--- config.mk ---
export PLATFORM = ihp-sg13g2
export DESIGN_NAME = matrix_scan_scheduler
export DESIGN_NICKNAME = d
export VERILOG_FILES = /design/src/rtl/matrix_scan_scheduler.sv
export SDC_FILE = /design/constraint.sdc
export NUM_CORES = 1
export LEC_CHECK = 0
export BUFFER_PORTS_ARGS = -buffer_cell sg13g2_buf_2
export CORE_MARGIN = 20
export CORE_UTILIZATION = 57
export DETAILED_ROUTE_END_ITERATION = 7
export GPL_TIMING_DRIVEN = 0
export PLACE_DENSITY = 0.93
export SYNTH_ARGS = -nofsm -noshare
export SYNTH_HDL_FRONTEND = slang
export SYNTH_SLANG_ARGS = --single-unit
--- constraint.sdc ---
create_clock -name clk -period 1.52 [get_ports clk]
set_clock_uncertainty 0.1 [all_clocks]
set_input_delay 0.152 -clock clk [delete_from_list [all_inputs] [get_ports clk]]
set_output_delay 0.152 -clock clk [all_outputs]
set_load 0.01 [all_outputs]
--- src/rtl/matrix_scan_scheduler.sv ---
// matrix_scan_scheduler
// Scans a dual 8x8 LED matrix, one column of one display per slot, and
// double-buffers frames captured by the SPI shift registers. A new frame is
// committed only on a scan-frame boundary, and only after load has fallen.
//
// Ports:
//   clk           system clock
//   reset         synchronous, active-low
//   scan_en       1 = scan runs; 0 = counters hold, outputs blanked
//   load_async    SPI load pin (asynchronous, synchronised here)
//   shadow_x/y    72-bit SPI frames: [71:64] colsOn, column c row-off byte
//                 at [63-8c : 56-8c]
//   row           row-off drive for the current slot
//   colx/coly     one-hot (or 0) column drive for the x / y display
//   frame_start   one-cycle pulse on the first cycle of slot 0
//   commit_pulse  one-cycle pulse when the active frames were updated
//   pending       a captured frame is waiting for commit
module matrix_scan_scheduler #(
    parameter int TICK_DIV  = 16384,
    parameter int BLANK_CYC = 64
) (
    input  logic        clk,
    input  logic        reset,
    input  logic        scan_en,
    input  logic        load_async,
    input  logic [71:0] shadow_x,
    input  logic [71:0] shadow_y,
    output logic [7:0]  row,
    output logic [7:0]  colx,
    output logic [7:0]  coly,
    output logic        frame_start,
    output logic        commit_pulse,
    output logic        pending
);

    localparam int CYC_W = (TICK_DIV > 1) ? $clog2(TICK_DIV) : 1;
    localparam logic [CYC_W-1:0] CYC_LAST = CYC_W'(TICK_DIV - 1);

    logic [CYC_W-1:0] cyc;
    logic [3:0]       slot;
    logic             sync1;
    logic             load_s;
    logic             load_s_d;
    logic [71:0]      active_x;
    logic [71:0]      active_y;

    logic             load_fall;
    logic             boundary;
    logic             commit;
    logic             blank;
    logic [2:0]       col;
    logic             disp;
    logic [71:0]      frame;
    logic [7:0]       row_n;
    logic [7:0]       colx_n;
    logic [7:0]       coly_n;

    always_comb begin
        load_fall = load_s_d & ~load_s;
        boundary  = scan_en && (slot == 4'd15) && (cyc == CYC_LAST);
        // A commit taken while load is still high could tear a frame the
        // SPI side is still shifting in, so it is deferred a whole frame.
        commit    = boundary && pending && !load_s;
        blank     = !scan_en || (int'(cyc) < BLANK_CYC);
        col       = slot[3:1];
        disp      = slot[0];
        frame     = disp ? active_y : active_x;
        row_n     = frame[8*(7 - int'(col)) +: 8];
        colx_n    = '0;
        coly_n    = '0;
        if (!disp) begin
            colx_n[col] = frame[64 + int'(col)];
        end else begin
            coly_n[col] = frame[64 + int'(col)];
        end
        if (blank) begin
            row_n  = '0;
            colx_n = '0;
            coly_n = '0;
        end
    end

    always_ff @(posedge clk) begin
        if (!reset) begin
            cyc          <= '0;
            slot         <= '0;
            sync1        <= 1'b0;
            load_s       <= 1'b0;
            load_s_d     <= 1'b0;
            pending      <= 1'b0;
            active_x     <= '0;
            active_y     <= '0;
            row          <= '0;
            colx         <= '0;
            coly         <= '0;
            frame_start  <= 1'b0;
            commit_pulse <= 1'b0;
        end else begin
            sync1    <= load_async;
            load_s   <= sync1;
            load_s_d <= load_s;

            if (scan_en) begin
                if (cyc == CYC_LAST) begin
                    cyc  <= '0;
                    slot <= slot + 4'd1;
                end else begin
                    cyc <= cyc + 1'b1;
                end
            end

            if (commit) begin
                active_x <= shadow_x;
                active_y <= shadow_y;
            end

            // A fresh capture landing on the commit cycle must survive it.
            if (load_fall) begin
                pending <= 1'b1;
            end else if (commit) begin
                pending <= 1'b0;
            end

            row          <= row_n;
            colx         <= colx_n;
            coly         <= coly_n;
            frame_start  <= boundary;
            commit_pulse <= commit;
        end
    end

endmodule

# ---- After elaboration in Yosys (flattened, before gate mapping)
# Cells that the tools add are included.
# Widths: inputs -> output; s select.
dict set report word_totals {
  ff_bits 192
  output_inout_bits 27
  elab_cells 51
}
dict set report op_classes {
  n_addsub 4
  n_lt_le_gt_ge 4
  eq_ne 2
  shifts 1
  n_mux 9
  bitwise 5
  reduce_logical 13
}
# op count
set op_table {}
lappend op_table {{$mux 72} 1}
lappend op_table {{$shiftx 72x7->8} 1}
lappend op_table {{$add 14x1->14 const B} 1}
lappend op_table {{$eq 14x14->1 const B} 1}
lappend op_table {{$lt 14x7->1 const B} 1}
lappend op_table {{$mux 14} 1}
lappend op_table {{$add 7x3->8 const A} 1}
lappend op_table {{$and 8x8->8} 1}
lappend op_table {{$lt 8x8->1 const B} 1}
lappend op_table {{$bmux 1 s7} 1}
lappend op_table {{$reduce_or 3->1} 2}
lappend op_table {{$logic_and 1x1->1} 5}
lappend op_table {{$mux 1} 5}
lappend op_table {{$add 4x1->4 const B} 1}
lappend op_table {{$eq 4x4->1 const B} 1}
lappend op_table {{$lt 3x4->1 const B} 1}
lappend op_table {{$sub 3x3->4 const A} 1}
lappend op_table {{$demux 1 s3} 1}
lappend op_table {{$ge 3x1->1 const B} 1}
lappend op_table {{$not 1->1} 3}
lappend op_table {{$logic_not 1->1} 2}
lappend op_table {{$reduce_and 2->1} 1}
lappend op_table {{$reduce_bool 2->1} 1}
lappend op_table {{$reduce_or 2->1} 1}
lappend op_table {{2 further kinds} 2}

# ---- Logic depth before layout (Yosys ltp)
# Gate-level depths: netlist (run 1).
dict set report depth {
  depth_word 7
  depth_mapped 10
}

# ---- Worst setup path after synthesis (run 1)
# OpenSTA, ideal clock, no wires.
dict set report synth_timing {
  path_kind {register to register}
  startpoint {reg cyc[7]}
  endpoint {reg active_x[14]}
  arrival_time_ns 1.164
  t_required_ns 1.303
  path_slack_ns 0.139
  stages_incl_launch_ff 10
  path_buffers 4
  synth_period_minus_slack_ns 1.381
  cell_sequence {dfrbpq_1 -> and2_1 -> and4_1 -> buf_2 -> nand4_1 -> buf_4 -> buf_16 -> buf_16 -> mux2_1 -> and2_1}
}
dict set report synth_between {
  elab_chain_cells 4
}
# item line
set synth_rtl {}
lappend synth_rtl {{start: declaration} 39} ;# logic [CYC_W-1:0] cyc;
lappend synth_rtl {{start signal: assignment} 108} ;# cyc <= cyc + 1'b1;
lappend synth_rtl {{$eq 14x14->1} 60} ;# boundary = scan_en && (slot == 4'd15) && (cyc == CYC_LAST);
lappend synth_rtl {{$logic_and 1x1->1} 60}
lappend synth_rtl {{$logic_and 1x1->1 (2 in a row)} 63} ;# commit = boundary && pending && !load_s;
lappend synth_rtl {{end signal: assignment} 113} ;# active_x <= shadow_x;
lappend synth_rtl {{end: declaration} 44} ;# logic [71:0] active_x;
# Every way passes these cells.
# A chain may end at the register's enable or synchronous reset.

# ---- Worst setup path after layout (run 1)
dict set report layout_timing {
  startpoint {reg slot[1]}
  endpoint {reg active_x[48]}
}
dict set report layout_between {
  elab_chain_cells 5
}
# item line
set layout_rtl {}
lappend layout_rtl {{start: declaration} 40} ;# logic [3:0] slot;
lappend layout_rtl {{start signal: assignment} 106} ;# slot <= slot + 4'd1;
lappend layout_rtl {{$eq 4x4->1} 60}
lappend layout_rtl {{$logic_and 1x1->1 (2 in a row)} 60}
lappend layout_rtl {{$logic_and 1x1->1 (2 in a row)} 63}
# Every way passes these cells.

==> results.md, run 1 <==
- Footprint of the multi-input gates: 7130 sq um
- Pin slew with the least headroom to its limit: 0.330 ns
- Vias in the first global route: ~9000
- Run status: finished with violations
- Biggest cell delay along the critical path: 0.24 ns
- Pre-CTS worst setup slack: -1.20 ns
- Number of warnings reported in the yosys synthesis log: 1
- Largest net degree at the start of global routing: 17
- 1st-pass router iterations: 5
- CP Buf/Inv Count: 7
- Unrepaired setup endpoints after global routing: yes
- Violated checks: fanout limit, setup timing
- Total of flip-flops plus latches after synthesis: 192
- Highest fanout seen on the critical path: 8
- Most frequent cell on the critical path: sg13g2_buf_16
- Power per cell area: 474 nW/um^2
- Die Area: between 40000 and 50000 sq um
- Sum of overflow across all layers after global routing: 0
- Starting utilization of the core area: 58.5%
- Synth area leader: sg13g2_dfrbpq_1
- Cell type of the slowest stage on the worst timing path: sg13g2_dfrbpq_1
- CTS sink count: 192
- I/O pin count: approximately 180
- Final sum of negative setup slack: -29.73 ns
- Nets@finish: 1607
- Worst setup path category: reg -> reg
- Chip height: 214 um
- Number of remaining DRC errors: 0
- Fraction of layout cells with a size suffix above 1: 22.4%
- Worst setup EP type: register
- VDD IR max: about 12 mV
- CP Cell Sequence: nand3_1 -> buf_2 -> nor3_2 -> nand4_1 -> buf_4 -> buf_16 -> buf_16 -> buf_16 -> buf_16 -> buf_16 -> mux2_1 -> and2_1
- Primary FF master, synth: sg13g2_dfrbpq_1
- Max-slew headroom at the worst pin: 86.9%
- Metal4 Wirelength: between 10 and 15 mm
- Summed instance area of the synthesized netlist: 17300 sq um
- GRT Resource Usage Total: 16.5%
- Post-DP HPWL: about 33 mm
- First-pass GRT wire length: 80.6 mm
- Overall via count from detail_route: 10000
- Worst hold slack after final layout: 0.0533 ns
- Hold Crit Class: in -> reg
- Sum of Metal3 wire segment lengths after detailed routing: 23.6 mm
- Clock slew at the register clock pins of the worst setup and hold paths: approximately 0.04 ns
- List of most frequent post-synthesis cells: sg13g2_dfrbpq_1, sg13g2_mux2_1, sg13g2_and2_1
- Detail-routed via count per cell: just under 7
- Avg Synthesized Cell Area: 21.0 sq um
- Yosys top cell area share: 54.4%
- Synth-to-layout area growth: 50.3%
- Largest delay share family, worst path: buffers and inverters
- Total core area: 29600 sq um
- Number of library cell types mapped by synthesis: 31
- Wire per inst: 44.0 um
- Share of the clock period used by the worst path: 119%
- Number of antenna violations at the first check in global routing: 0
- Leakage dissipation: 530 nW
- Placer's final routability congestion estimate: 0.555
- DRC marker count from the first detailed-route iteration: about 1200
- CP required: 1.67 ns
- Cells after Synth: ~820
- Final setup violation count: 152
- Total number of placement rows: 45
- FILL cells: 686
- Footprint of the flip-flops and latches: 9420 sq um
- Input/output buffers: 173
- TritonCTS buffer count: 49
- Sum of routed wire segments on Metal2: 29.7 mm
- Synth top area cells: sg13g2_dfrbpq_1, sg13g2_mux2_1, sg13g2_and2_1
- Number of levels the H-tree was split into: 5
- Max-fanout violation count: 1
- Max-slew violation total from the final report: 0
- Worst EP arrival: between 1.5 and 2 ns
- Final ANT Viol Nets: 0
- Maximum operating frequency: between 500 and 600 MHz
- Cell chosen for the clock root: sg13g2_buf_8
- Wire length after detailed routing: 64.1 mm
- Most frequent cell after synthesis: sg13g2_dfrbpq_1
- Final setup margin: -0.286 ns
- CP startpoint kind: register
- Total count of hold-check failures in the final report: 0
- Antenna cell count: 0
- Register area share after synthesis: 54.4%
- Tap Cells: 0
- Horizontal die dimension: 214 um
- Max Root-Sink Buffers: 3
- Clock latency reported for the late side of the worst-skew pair: just under 0.4 ns
- CTS tree: done
- Shortest clock period the worst path allows after layout: roughly 1.8 ns
- Number of violations of the max-capacitance limit: 0
[power breakdown]
group | switching, mW | internal [mW] | total [mW]
clock network | 1.76 | 3.13 | 4.89
logic | 0.262 | 0.317 | 0.579
registers | 0.00389 | 6.85 | 6.85
total | 2.03 | 10.3 | 12.3
[stage by stage]
step | power [mW] | instances | area (sq um) | util [%]
after CTS | 12.0 | 1444 | 25300 | 85.6
after detailed placement | 7.18 | 1236 | 20600 | 69.7
after floorplan | 7.00 | 1012 | 18700 | -
after global placement | 7.16 | 1185 | 20200 | 68.5
after global routing | 12.5 | 1457 | 26000 | 87.9
final | 12.3 | 1457 | 26000 | 87.9
[layer usage]
metal	global-route usage [%]	share of wire [%]	vias to the layer above
Metal2	43.7	46	4868
Metal5	0.0920	0.33	-
Metal1	-	-	4069
Metal3	21.3	37	1052
Metal4	3.81	16	31
[cells in the final DEF (no fill, tap or decap), drive strengths merged]
cell type	count
a21o	2
a21oi	19
a221oi	8
a22oi	20
and2	166
and3	4
and4	3
buf	362
dfrbpq	192
dlygate4sd3	147
inv	6
mux2	182
mux4	5
nand2	19
nand2b	3
nand3	17
nand3b	4
nand4	7
nor2	35
nor2b	8
nor3	17
nor4	4
o21ai	12
or2	6
tiehi	192
xnor2	8
xor2	9
[cell families (layout without fill, tap and decap cells)]
kind of cell / count (synthesis) / in the layout / share of synthesized area, %
AO/OA/AOI/OAI: 61 / 61 / 3.70
AND/OR/NAND/NOR: 293 / 293 / 15.3
multiplexers: 187 / 187 / 20.2
other: 1 / 192 / 0.0420
buffers and inverters: 70 / 515 / 4.90
flip-flops: 192 / 192 / 54.4
XOR/XNOR: 17 / 17 / 1.43
[worst register-to-register path: cells and delay by family (launching register included)]
| kind | cells | stage delay [ns] |
|---|---|---|
| AND/OR/NAND/NOR | 4 | 0.51 |
| multiplexers | 1 | 0.16 |
| buffers and inverters | 7 | 0.67 |
| flip-flops | 1 | 0.24 |
[repair_timing]
item,in CTS,in global routing
hold buffers,147,0
pin swaps,8,11
hold endpoints to repair,148,0
setup endpoints to repair,160,166
cloned,0,0
gates resized for setup,103,67
setup buffers,15,16
[sequential cells by signal, summed over array words and instances, names as in the netlist]
name and count:
frame_start 1, sync1 1, load_s_d 1, cyc 14, row 8, active_x 72, commit_pulse 1, coly 8
colx 8, active_y 72, slot 4, load_s 1, pending 1
[area by class of cell]
class	instances	share of cell area, %
multi-input combinational	558	27.5
inverter	6	0.140
clock buffer	49	5.79
buffer	58	3.46
timing repair buffer	402	21.5
tie	192	5.36
sequential	192	36.3
[final timing paths]
kind                                           start                   endpoint  slack (ns)  cells past startpoint
worst min register to register      sync1$_SDFF_PN0_          load_s$_SDFF_PN0_        0.18                      1
worst min-delay path                           reset  active_x[51]$_SDFFE_PN0P_        0.05                      3
worst max-delay path            slot[1]$_SDFFE_PN0P_  active_x[48]$_SDFFE_PN0P_       -0.29                     12
worst max register to register  slot[1]$_SDFFE_PN0P_  active_x[48]$_SDFFE_PN0P_       -0.29                     12
Note: power is estimated with default switching activity, not from simulation.
==> run 2: changes to the inputs <==
ABC_AREA = 1   (was default)
BUFFER_PORTS_ARGS = -buffer_cell sg13g2_buf_4   (was -buffer_cell sg13g2_buf_2)
CORE_UTILIZATION = 56   (was 57)
CTS_BUF_LIST = sg13g2_buf_16   (was default)
PLACE_DENSITY = 0.92   (was 0.93)
==> results.md, run 2 <==
- Primary FF master, synth: sg13g2_dfrbpq_1
- Compound-Gate Fraction of Synth Area: 4.89% (+1.2 points)
- Synth area leader: sg13g2_dfrbpq_1
- Input/output buffers: 173 (unchanged)
- Max Root-Sink Buffers: 3 (unchanged)
- Number of warnings reported in the yosys synthesis log: 1 (unchanged)
- CTS sink count: 192 (unchanged)
- Avg Synthesized Cell Area: 15.8 sq um (-25%)
- Starting utilization of the core area: 58.2% (-0.30 points)
- Simple-gate share of the synthesized area: 32.9% (+18 points)
- Pre-CTS worst setup slack: -0.775 ns (+0.424 ns)
- Number of gates given a new drive strength after cts: 375 (+260%)
- Setup fix buffers added after clock tree synthesis: 54 (+39)
- Synth top area cells: sg13g2_dfrbpq_1, sg13g2_nor2_1, sg13g2_nor3_1
- Summed instance area of the synthesized netlist: 16700 sq um (-3.5%)
- Multiplexer area fraction after synthesis: 0% (-20 points)
- Hold buffer count at CTS: 146 (-0.68%)
- Number of library cell types mapped by synthesis: 28 (-9.7%)
- Chip height: 213 um (-0.74%)
- List of most frequent post-synthesis cells: sg13g2_nor2_1, sg13g2_dfrbpq_1, sg13g2_nor3_1
- Yosys top cell area share: 56.4% (+2.0 points)
- Placer's final routability congestion estimate: 0.551 (-0.83%)
- Horizontal die dimension: 213 um (-0.74%)
- Number of levels the H-tree was split into: 5 (unchanged)
- Err: [ERROR DPL-0033] detailed placement checks failed during check placement.
- Cell chosen for the clock root: sg13g2_buf_16
- I/O pin count: 175 (unchanged)
- Register area share after synthesis: 56.4% (+2.0 points)
- Post-DP HPWL: 37.0 mm (+11%)
- Total of flip-flops plus latches after synthesis: 192 (unchanged)
- Combinational family with the most area after synthesis: simple AND/OR/NAND/NOR gates
- Run status: aborted with a tool error
- Stopped at: 4_1_cts
- Cells after Synth: 1052 (+28%)
- Most frequent cell after synthesis: sg13g2_nor2_1
- TritonCTS buffer count: 49 (unchanged)
- Total number of placement rows: 44 (-2.2%)
- Parity-gate share of the synthesized area counting xor and xnor cells: 0% (-1.4 points)
-- run 2: cell types whose count changed after synthesis, moves of 11 or more --
cell            before  now
sg13g2_nor2b_1       8  122
sg13g2_a22oi_1      20   31
sg13g2_nor3_1       16  159
sg13g2_o21ai_1      12   28
sg13g2_buf_2        10   24
sg13g2_and2_1      166   31
sg13g2_mux2_1      182    0
sg13g2_inv_1         6   60
sg13g2_nand2_1      19   86
sg13g2_nor2_1       34  206
sg13g2_nand3_1      17    6
-- run 2: logic make-up after synthesis --
| group | count (synthesis) |
|---|---|
| AND/OR/NAND/NOR | 653 |
| flip-flops | 192 |
| buffers and inverters | 127 |
| AO/OA/AOI/OAI | 79 |
| other | 1 |
-- run 2: through the flow --
| stage | hold WS, ns | area, sq um | std cells |
|---|---|---|---|
| detailed placement | 0.151 | 21100 | 1483 |
| floorplan | 0.135 | 18100 | 1243 |
| global placement | 0.146 | 20600 | 1416 |
==> run 3: changes to the inputs <==
CORE_UTILIZATION = 40   (was 56)
CTS_BUF_LIST = default   (was sg13g2_buf_16)
PLACE_DENSITY = default   (was 0.92)
PLACE_DENSITY_LB_ADDON = 0.15   (was default)
==> results.md, run 3 <==
- Run status: finished with violations
- Violated checks: fanout limit, setup timing
- CTS tree: done
- Overall via count from detail_route: 9278
- I/O pin count: 175 (unchanged)
- Worst setup path category: reg -> reg
- Starting utilization of the core area: 40.9% (-17 points)
- Vias in the first global route: 9557
- Post-route cell area: roughly 28000 sq um
- Max Root-Sink Buffers: 3 (unchanged)
- Number of library cell types mapped by synthesis: 28 (unchanged)
- Most used cells in the layout excluding fill and tap cells: sg13g2_buf_4, sg13g2_tiehi, sg13g2_dfrbpq_1, sg13g2_dlygate4sd3_1, sg13g2_nor3_1
- Final setup violation count: around 120
- Number of warnings reported in the yosys synthesis log: 1 (unchanged)
- Most frequent cell after synthesis: sg13g2_nor2_1
- Summed instance area of the synthesized netlist: 16700 sq um (unchanged)
- Synth-to-layout area growth: 67.1%
- Maximum operating frequency: 616 MHz
- Post-DP HPWL: 38.3 mm (+3.6%)
- CP startpoint kind: register
- Worst setup path endpoint: active_y[68]$_SDFFE_PN0P_
- Launch point of the critical path: cyc[4]$_SDFFE_PN0P_
- DRC marker count from the first detailed-route iteration: between 500 and 600
- CTS sink count: 192 (unchanged)
- Wire per inst: 29.4 um
- Launch instance of the worst register-to-register path: cyc[4]$_SDFFE_PN0P_
- HP Start: reset
- Avg Synthesized Cell Area: 15.8 sq um (unchanged)
- Antenna cell count: 0
- Horizontal die dimension: 244 um (+15%)
- Number of remaining DRC errors: 0
- Largest registers: active_x (72), active_y (72), cyc (14)
- Max-slew violation total from the final report: 0
- Cell chosen for the clock root: sg13g2_buf_8
- Chip height: 244 um (+15%)
- Pwr Total: 12.2 mW
- TritonCTS buffer count: 49 (unchanged)
- Synth area leader: sg13g2_dfrbpq_1
- Shortest clock period the worst path allows after layout: 1.62 ns
- Clock latency reported for the late side of the worst-skew pair: between 0.3 and 0.4 ns
- Register area share after synthesis: 56.4% (unchanged)
- 1st-pass router iterations: 5
- FILL cells: between 1500 and 2000
- Detail-routed via count per cell: 5.37
- Max-fanout violation count: 1
- Wire length after detailed routing: 50.8 mm
- Input/output buffers: 173 (unchanged)
- List of most frequent post-synthesis cells: sg13g2_nor2_1, sg13g2_dfrbpq_1, sg13g2_nor3_1
- Synth top area cells: sg13g2_dfrbpq_1, sg13g2_nor2_1, sg13g2_nor3_1
- Fraction of layout cells with a size suffix above 1: 29.7%
- Max-slew headroom at the worst pin: 82.2%
- Placer's final routability congestion estimate: 0.534 (-3.0%)
- Final ANT Viol Nets: 0
- First-pass GRT wire length: around 72 mm
- Total count of hold-check failures in the final report: 0
- Worst setup EP type: register
- Sum of overflow across all layers after global routing: 0
- Hold Crit Class: in -> reg
- Final setup margin: -0.102 ns
- Reg2reg path depth: 12
- Number of antenna violations at the first check in global routing: 0
- Unrepaired setup endpoints after global routing: yes
- GRT Resource Usage Total: between 10 and 15%
- CP required: 1.66 ns
- Largest net degree at the start of global routing: 17
- Cells after Synth: 1052 (unchanged)
- Power per cell area: 438 nW/um^2
- Tap Cells: 0
- Leading cell type in the layout, fill and taps excluded: sg13g2_buf_4
- Total core area: around 41000 sq um
- Worst EP arrival: 1.76 ns
- Pin slew with the least headroom to its limit: 0.446 ns
- Clock slew at the register clock pins of the worst setup and hold paths: 0.03 ns
- Die Area: 59600 sq um
- Final sum of negative setup slack: -4.79 ns
- Placed instance area: 21100 sq um (unchanged)
- Worst hold slack after final layout: 0.0527 ns
- Yosys top cell area share: 56.4% (unchanged)
- Nets@finish: 1877
- Total number of placement rows: 53 (+20%)
- Pre-CTS worst setup slack: -0.785 ns (-0.00995 ns)
- Number of violations of the max-capacitance limit: 0
- End of the worst register-to-register path: active_y[68]$_SDFFE_PN0P_
- VDD IR max: 6.72 mV
- Flop-to-flop setup slack: -0.10 ns
- Primary FF master, synth: sg13g2_dfrbpq_1
- Leakage dissipation: approximately 1100 nW
- Total of flip-flops plus latches after synthesis: 192 (unchanged)
- Share of the clock period used by the worst path: 107%
- Number of levels the H-tree was split into: 5 (unchanged)
- Highest fanout seen on the critical path: 8
-- run 3: cell counts after synthesis --
Identical to the previous run, type by type.
-- run 3: cells by family (layout without fill, tap and decap cells) --
logic type      count (synthesis)  in the layout  synth area share (%)
flops                         192            192                  56.4
simple gates                  653            653                  32.9
compound gates                 79             79                  4.89
buf+inv                       127            611                  5.70
other cells                     1            192                0.0435
-- run 3: worst min-delay path by stage --
stage	endpoint	slack, ns	cells after the start
final	sync1$_SDFF_PN0_	0.05	4
after global routing	load_s$_SDFF_PN0_	0.08	4
after CTS	active_y[63]$_SDFFE_PN0P_	0.0002	3
after detailed placement	load_s$_SDFF_PN0_	0.15	2
after global placement	load_s$_SDFF_PN0_	0.15	2
after floorplan	sync1$_SDFF_PN0_	0.14	2
-- run 3: repair_timing --
action	CTS	global route
setup buffers	26	25
hold buffers	146	1
pin swaps	33	50
setup endpoints to repair	172	168
gates resized for setup	260	133
hold endpoints to repair	147	1
-- run 3: where the power goes --
| part | internal [mW] | switching, mW |
|---|---|---|
| logic | 0.396 | 0.229 |
| registers | 6.85 | 0.00269 |
| clock network | 3.12 | 1.60 |
-- run 3: per-layer routing --
layer	routed length [um]	global-route usage [%]	vias up	share of wire, %
Metal1	-	-	4767	-
Metal2	25800	26.5	4205	51
Metal3	22900	18.3	294	45
Metal4	2060	0.296	12	4.1
Metal5	50	0	-	0.098
-- run 3: area by class of cell --
| cell class | count | area (sq um) | area share, % |
|---|---|---|---|
| inverter | 60 | 343 | 1.23 |
| buffer | 65 | 1090 | 3.91 |
| clock buffer | 49 | 1500 | 5.40 |
| tie | 192 | 1390 | 5.00 |
| timing repair buffer | 437 | 7030 | 25.2 |
| sequential | 192 | 9420 | 33.8 |
| multi-input combinational | 732 | 7070 | 25.4 |
-- run 3: critical path, cell delays in order, from the launching register on --
cell             delay (ns)
sg13g2_dfrbpq_2        0.19
sg13g2_nand2_2         0.06
sg13g2_inv_2           0.04
sg13g2_nand2b_1        0.07
sg13g2_nor4_2          0.20
sg13g2_nand4_1         0.14
sg13g2_buf_4           0.12
sg13g2_buf_4           0.10
sg13g2_buf_8           0.10
sg13g2_buf_4           0.09
sg13g2_buf_8           0.09
sg13g2_nor2b_1         0.09
sg13g2_nor3_2          0.10
-- run 3: stage by stage --
| stage | utilization (%) | cells |
|---|---|---|
| 2_1_floorplan | - | 1243 |
| 3_3_place_gp | 50.4 | 1416 |
| 3_5_place_dp | 51.6 | 1483 |
| 4_1_cts | 65.4 | 1701 |
| 5_1_grt | 68.3 | 1727 |
| 6_report | 68.3 | 1727 |
==> run 4: changes to the inputs <==
GPL_TIMING_DRIVEN = default   (was 0)
PLACE_DENSITY = 0.62   (was default)
PLACE_DENSITY_LB_ADDON = default   (was 0.15)
TNS_END_PERCENT = 1   (was default)
==> results.md, run 4 (same netlist as run 3, synthesis figures left out) <==
- CP Cell Sequence: nand4_1 -> nor4_2 -> nand4_1 -> buf_4 -> buf_8 -> buf_4 -> buf_2 -> nor2b_1 -> nor3_2
- Setup fix buffers added after clock tree synthesis: 0 (-100%)
- Total number of placement rows: 53 (unchanged)
- Die Area: 59600 sq um (unchanged)
- Pin slew with the least headroom to its limit: 0.282 ns (-0.165 ns)
- Flop-to-flop setup slack: 0.02 ns (+0.12 ns)
- Maximum operating frequency: 665 MHz (+7.9%)
- Cell type of the slowest stage on the worst timing path: sg13g2_nor4_2
- Worst hold slack after final layout: 0.169 ns (+0.116 ns)
- Final ANT Viol Nets: 0 (unchanged)
- Launch instance of the worst register-to-register path: cyc[9]$_SDFFE_PN0P_
- TritonCTS buffer count: 49 (unchanged)
- GRT Resource Usage Total: 9.38% (-1.7 points)
- DRC marker count from the first detailed-route iteration: 454 (-22%)
- Total count of hold-check failures in the final report: 0 (unchanged)
- Most used cells in the layout excluding fill and tap cells: sg13g2_buf_4, sg13g2_nor2_1, sg13g2_tiehi, sg13g2_dfrbpq_1, sg13g2_dlygate4sd3_1
- Wire per inst: 24.6 um (-16%)
- Max Root-Sink Buffers: 3 (unchanged)
- Placer's final routability congestion estimate: 0.538 (+0.67%)
- Synth-to-layout area growth: 54.4%
- CTS tree: done
- Unrepaired setup endpoints after global routing: yes
- Post-route cell area: 25700 sq um (-7.6%)
- CP startpoint kind: register
- Wire length after detailed routing: 42.0 mm (-17%)
- Clock slew at the register clock pins of the worst setup and hold paths: 0.03 ns (about the same)
- Final sum of negative setup slack: 0 ns (+4.79 ns)
- CTS sink count: 192 (unchanged)
- Number of levels the H-tree was split into: 5 (unchanged)
- Detail-routed via count per cell: 5.08 (-5.4%)
- Reg2reg path depth: 9 (-3)
- Worst setup path category: reg -> reg
- Sum of Metal3 wire segment lengths after detailed routing: 18.2 mm (-21%)
- Max-slew headroom at the worst pin: 88.8% (+6.6 points)
- Metal4 Wirelength: 927 um (-55%)
- Max-slew violation total from the final report: 0 (unchanged)
- Shortest clock period the worst path allows after layout: 1.50 ns (-0.119 ns)
- Share of the clock period used by the worst path: 98.9% (-7.8 points)
- I/O pin count: 175 (unchanged)
- Leading cell type in the layout, fill and taps excluded: sg13g2_buf_4
- Worst setup path endpoint: active_y[68]$_SDFFE_PN0P_
- Number of remaining DRC errors: 0 (unchanged)
- Chip height: 244 um (unchanged)
- Footprint of the flip-flops and latches: 9420 sq um (about the same)
- Number of antenna violations at the first check in global routing: 0 (unchanged)
- Power per cell area: 471 nW/um^2 (+7.6%)
- Hold Crit Class: reg -> reg
- 1st-pass router iterations: 4 (-1)
- Highest fanout seen on the critical path: 8 (unchanged)
- End of the worst register-to-register path: active_y[68]$_SDFFE_PN0P_
- Sum of overflow across all layers after global routing: 0 (unchanged)
- Fraction of layout cells with a size suffix above 1: 20.3% (-9.4 points)
- VDD IR max: 9.64 mV (+43%)
- Cell chosen for the clock root: sg13g2_buf_8
- Share of the core filled with cells: 63.1% (-5.2 points)
- Clock latency reported for the late side of the worst-skew pair: 0.38 ns (about the same)
- Antenna cell count: 0 (unchanged)
- First-pass GRT wire length: 63.4 mm (-12%)
- Largest net degree at the start of global routing: 17 (unchanged)
- Overall via count from detail_route: 8664 (-6.6%)
- Worst setup EP type: register
- Tap Cells: 0 (unchanged)
- Starting utilization of the core area: 40.9% (unchanged)
- Max-fanout violation count: 1 (unchanged)
- Final setup violation count: 0 (-100%)
- Placed instance area: 21400 sq um (+1.9%)
- Input/output buffers: 174 (+0.58%)
- Sum of routed wire segments on Metal2: 22.9 mm (-11%)
- Number of violations of the max-capacitance limit: 0 (unchanged)
- CP required: 1.66 ns (about the same)
- Run status: finished with violations
- Footprint of the multi-input gates: 6490 sq um (-8.2%)
- Largest registers: active_x (72), active_y (72), cyc (14)
- Post-DP HPWL: 32.7 mm (-15%)
- Worst EP arrival: 1.65 ns (-0.11 ns)
- Total core area: 40800 sq um (unchanged)
- Vias in the first global route: 9255 (-3.2%)
- FILL cells: 2051 (+9.4%)
- Biggest cell delay along the critical path: 0.20 ns (about the same)
- Nets@finish: 1855 (-1.2%)
- Horizontal die dimension: 244 um (unchanged)
- Launch point of the critical path: cyc[9]$_SDFFE_PN0P_
- Violated checks: fanout limit
- Leakage dissipation: 1150 nW (+6.7%)
- Pwr Total: 12.1 mW (-0.58%)
run 4: changes by cell type in the layout (fill, tap and decap cells not counted), moves of 15 or more:
cell / previous run / this run
sg13g2_buf_16: 45 / 17
sg13g2_buf_2: 17 / 32
sg13g2_buf_8: 67 / 47
sg13g2_nor2_1: 104 / 193
sg13g2_nor2_2: 105 / 16
sg13g2_nor3_1: 124 / 142
sg13g2_nor3_2: 38 / 20
run 4: stage by stage:
step | instances | setup WS (ns)
after global routing | 1705 | -0.0709
after detailed placement | 1508 | -0.0667
after CTS | 1705 | 0.000735
final | 1705 | 0.0168
after floorplan | 1243 | 0.180
after global placement | 1507 | -0.00645
run 4: cell type report:
cell class / instances / area share [%]
clock buffer: 49 / 5.84
multi-input combinational: 732 / 25.2
tie: 192 / 5.41
sequential: 192 / 36.6
timing repair buffer: 480 / 25.7
inverter: 60 / 1.28
run 4: worst min path at each step:
stage / startpoint / end / slack, ns / cells after the start
after global placement: sync1$_SDFF_PN0_ / load_s$_SDFF_PN0_ / 0.14 / 2
final: load_s$_SDFF_PN0_ / load_s_d$_SDFF_PN0_ / 0.17 / 2
after CTS: sync1$_SDFF_PN0_ / load_s$_SDFF_PN0_ / 0.14 / 2
after floorplan: load_async / sync1$_SDFF_PN0_ / 0.14 / 2
after detailed placement: sync1$_SDFF_PN0_ / load_s$_SDFF_PN0_ / 0.15 / 2
after global routing: sync1$_SDFF_PN0_ / load_s$_SDFF_PN0_ / 0.18 / 2
run 4: report_power, final:
| part | total (mW) | internal (mW) | switching, mW |
|---|---|---|---|
| clock | 4.68 | 3.12 | 1.56 |
| combinational | 0.599 | 0.396 | 0.203 |
| sequential | 6.85 | 6.85 | 0.00301 |
| total | 12.1 | 10.4 | 1.76 |
run 4: layer usage:
layer   up-vias  part of all wire [%]  global-route usage (%)
Metal1     4713                     -                       -
Metal2     3809                    55                    23.7
Metal3      140                    43                    14.7
Metal5        -                0.0071                       0
Metal4        2                   2.2                  0.0444
run 4: critical path, delay by kind of cell, from the launching register on:
kind | cells | cell delay, ns
AND/OR/NAND/NOR | 5 | 0.65
buffers and inverters | 4 | 0.43
flip-flops | 1 | 0.19
run 4: repair_timing:
item | in CTS | in global routing
hold endpoints to repair | 151 | 0
resized for setup | 9 | 68
hold buffers | 148 | 0
pin swaps | 4 | 4
setup endpoints to repair | 21 | 127
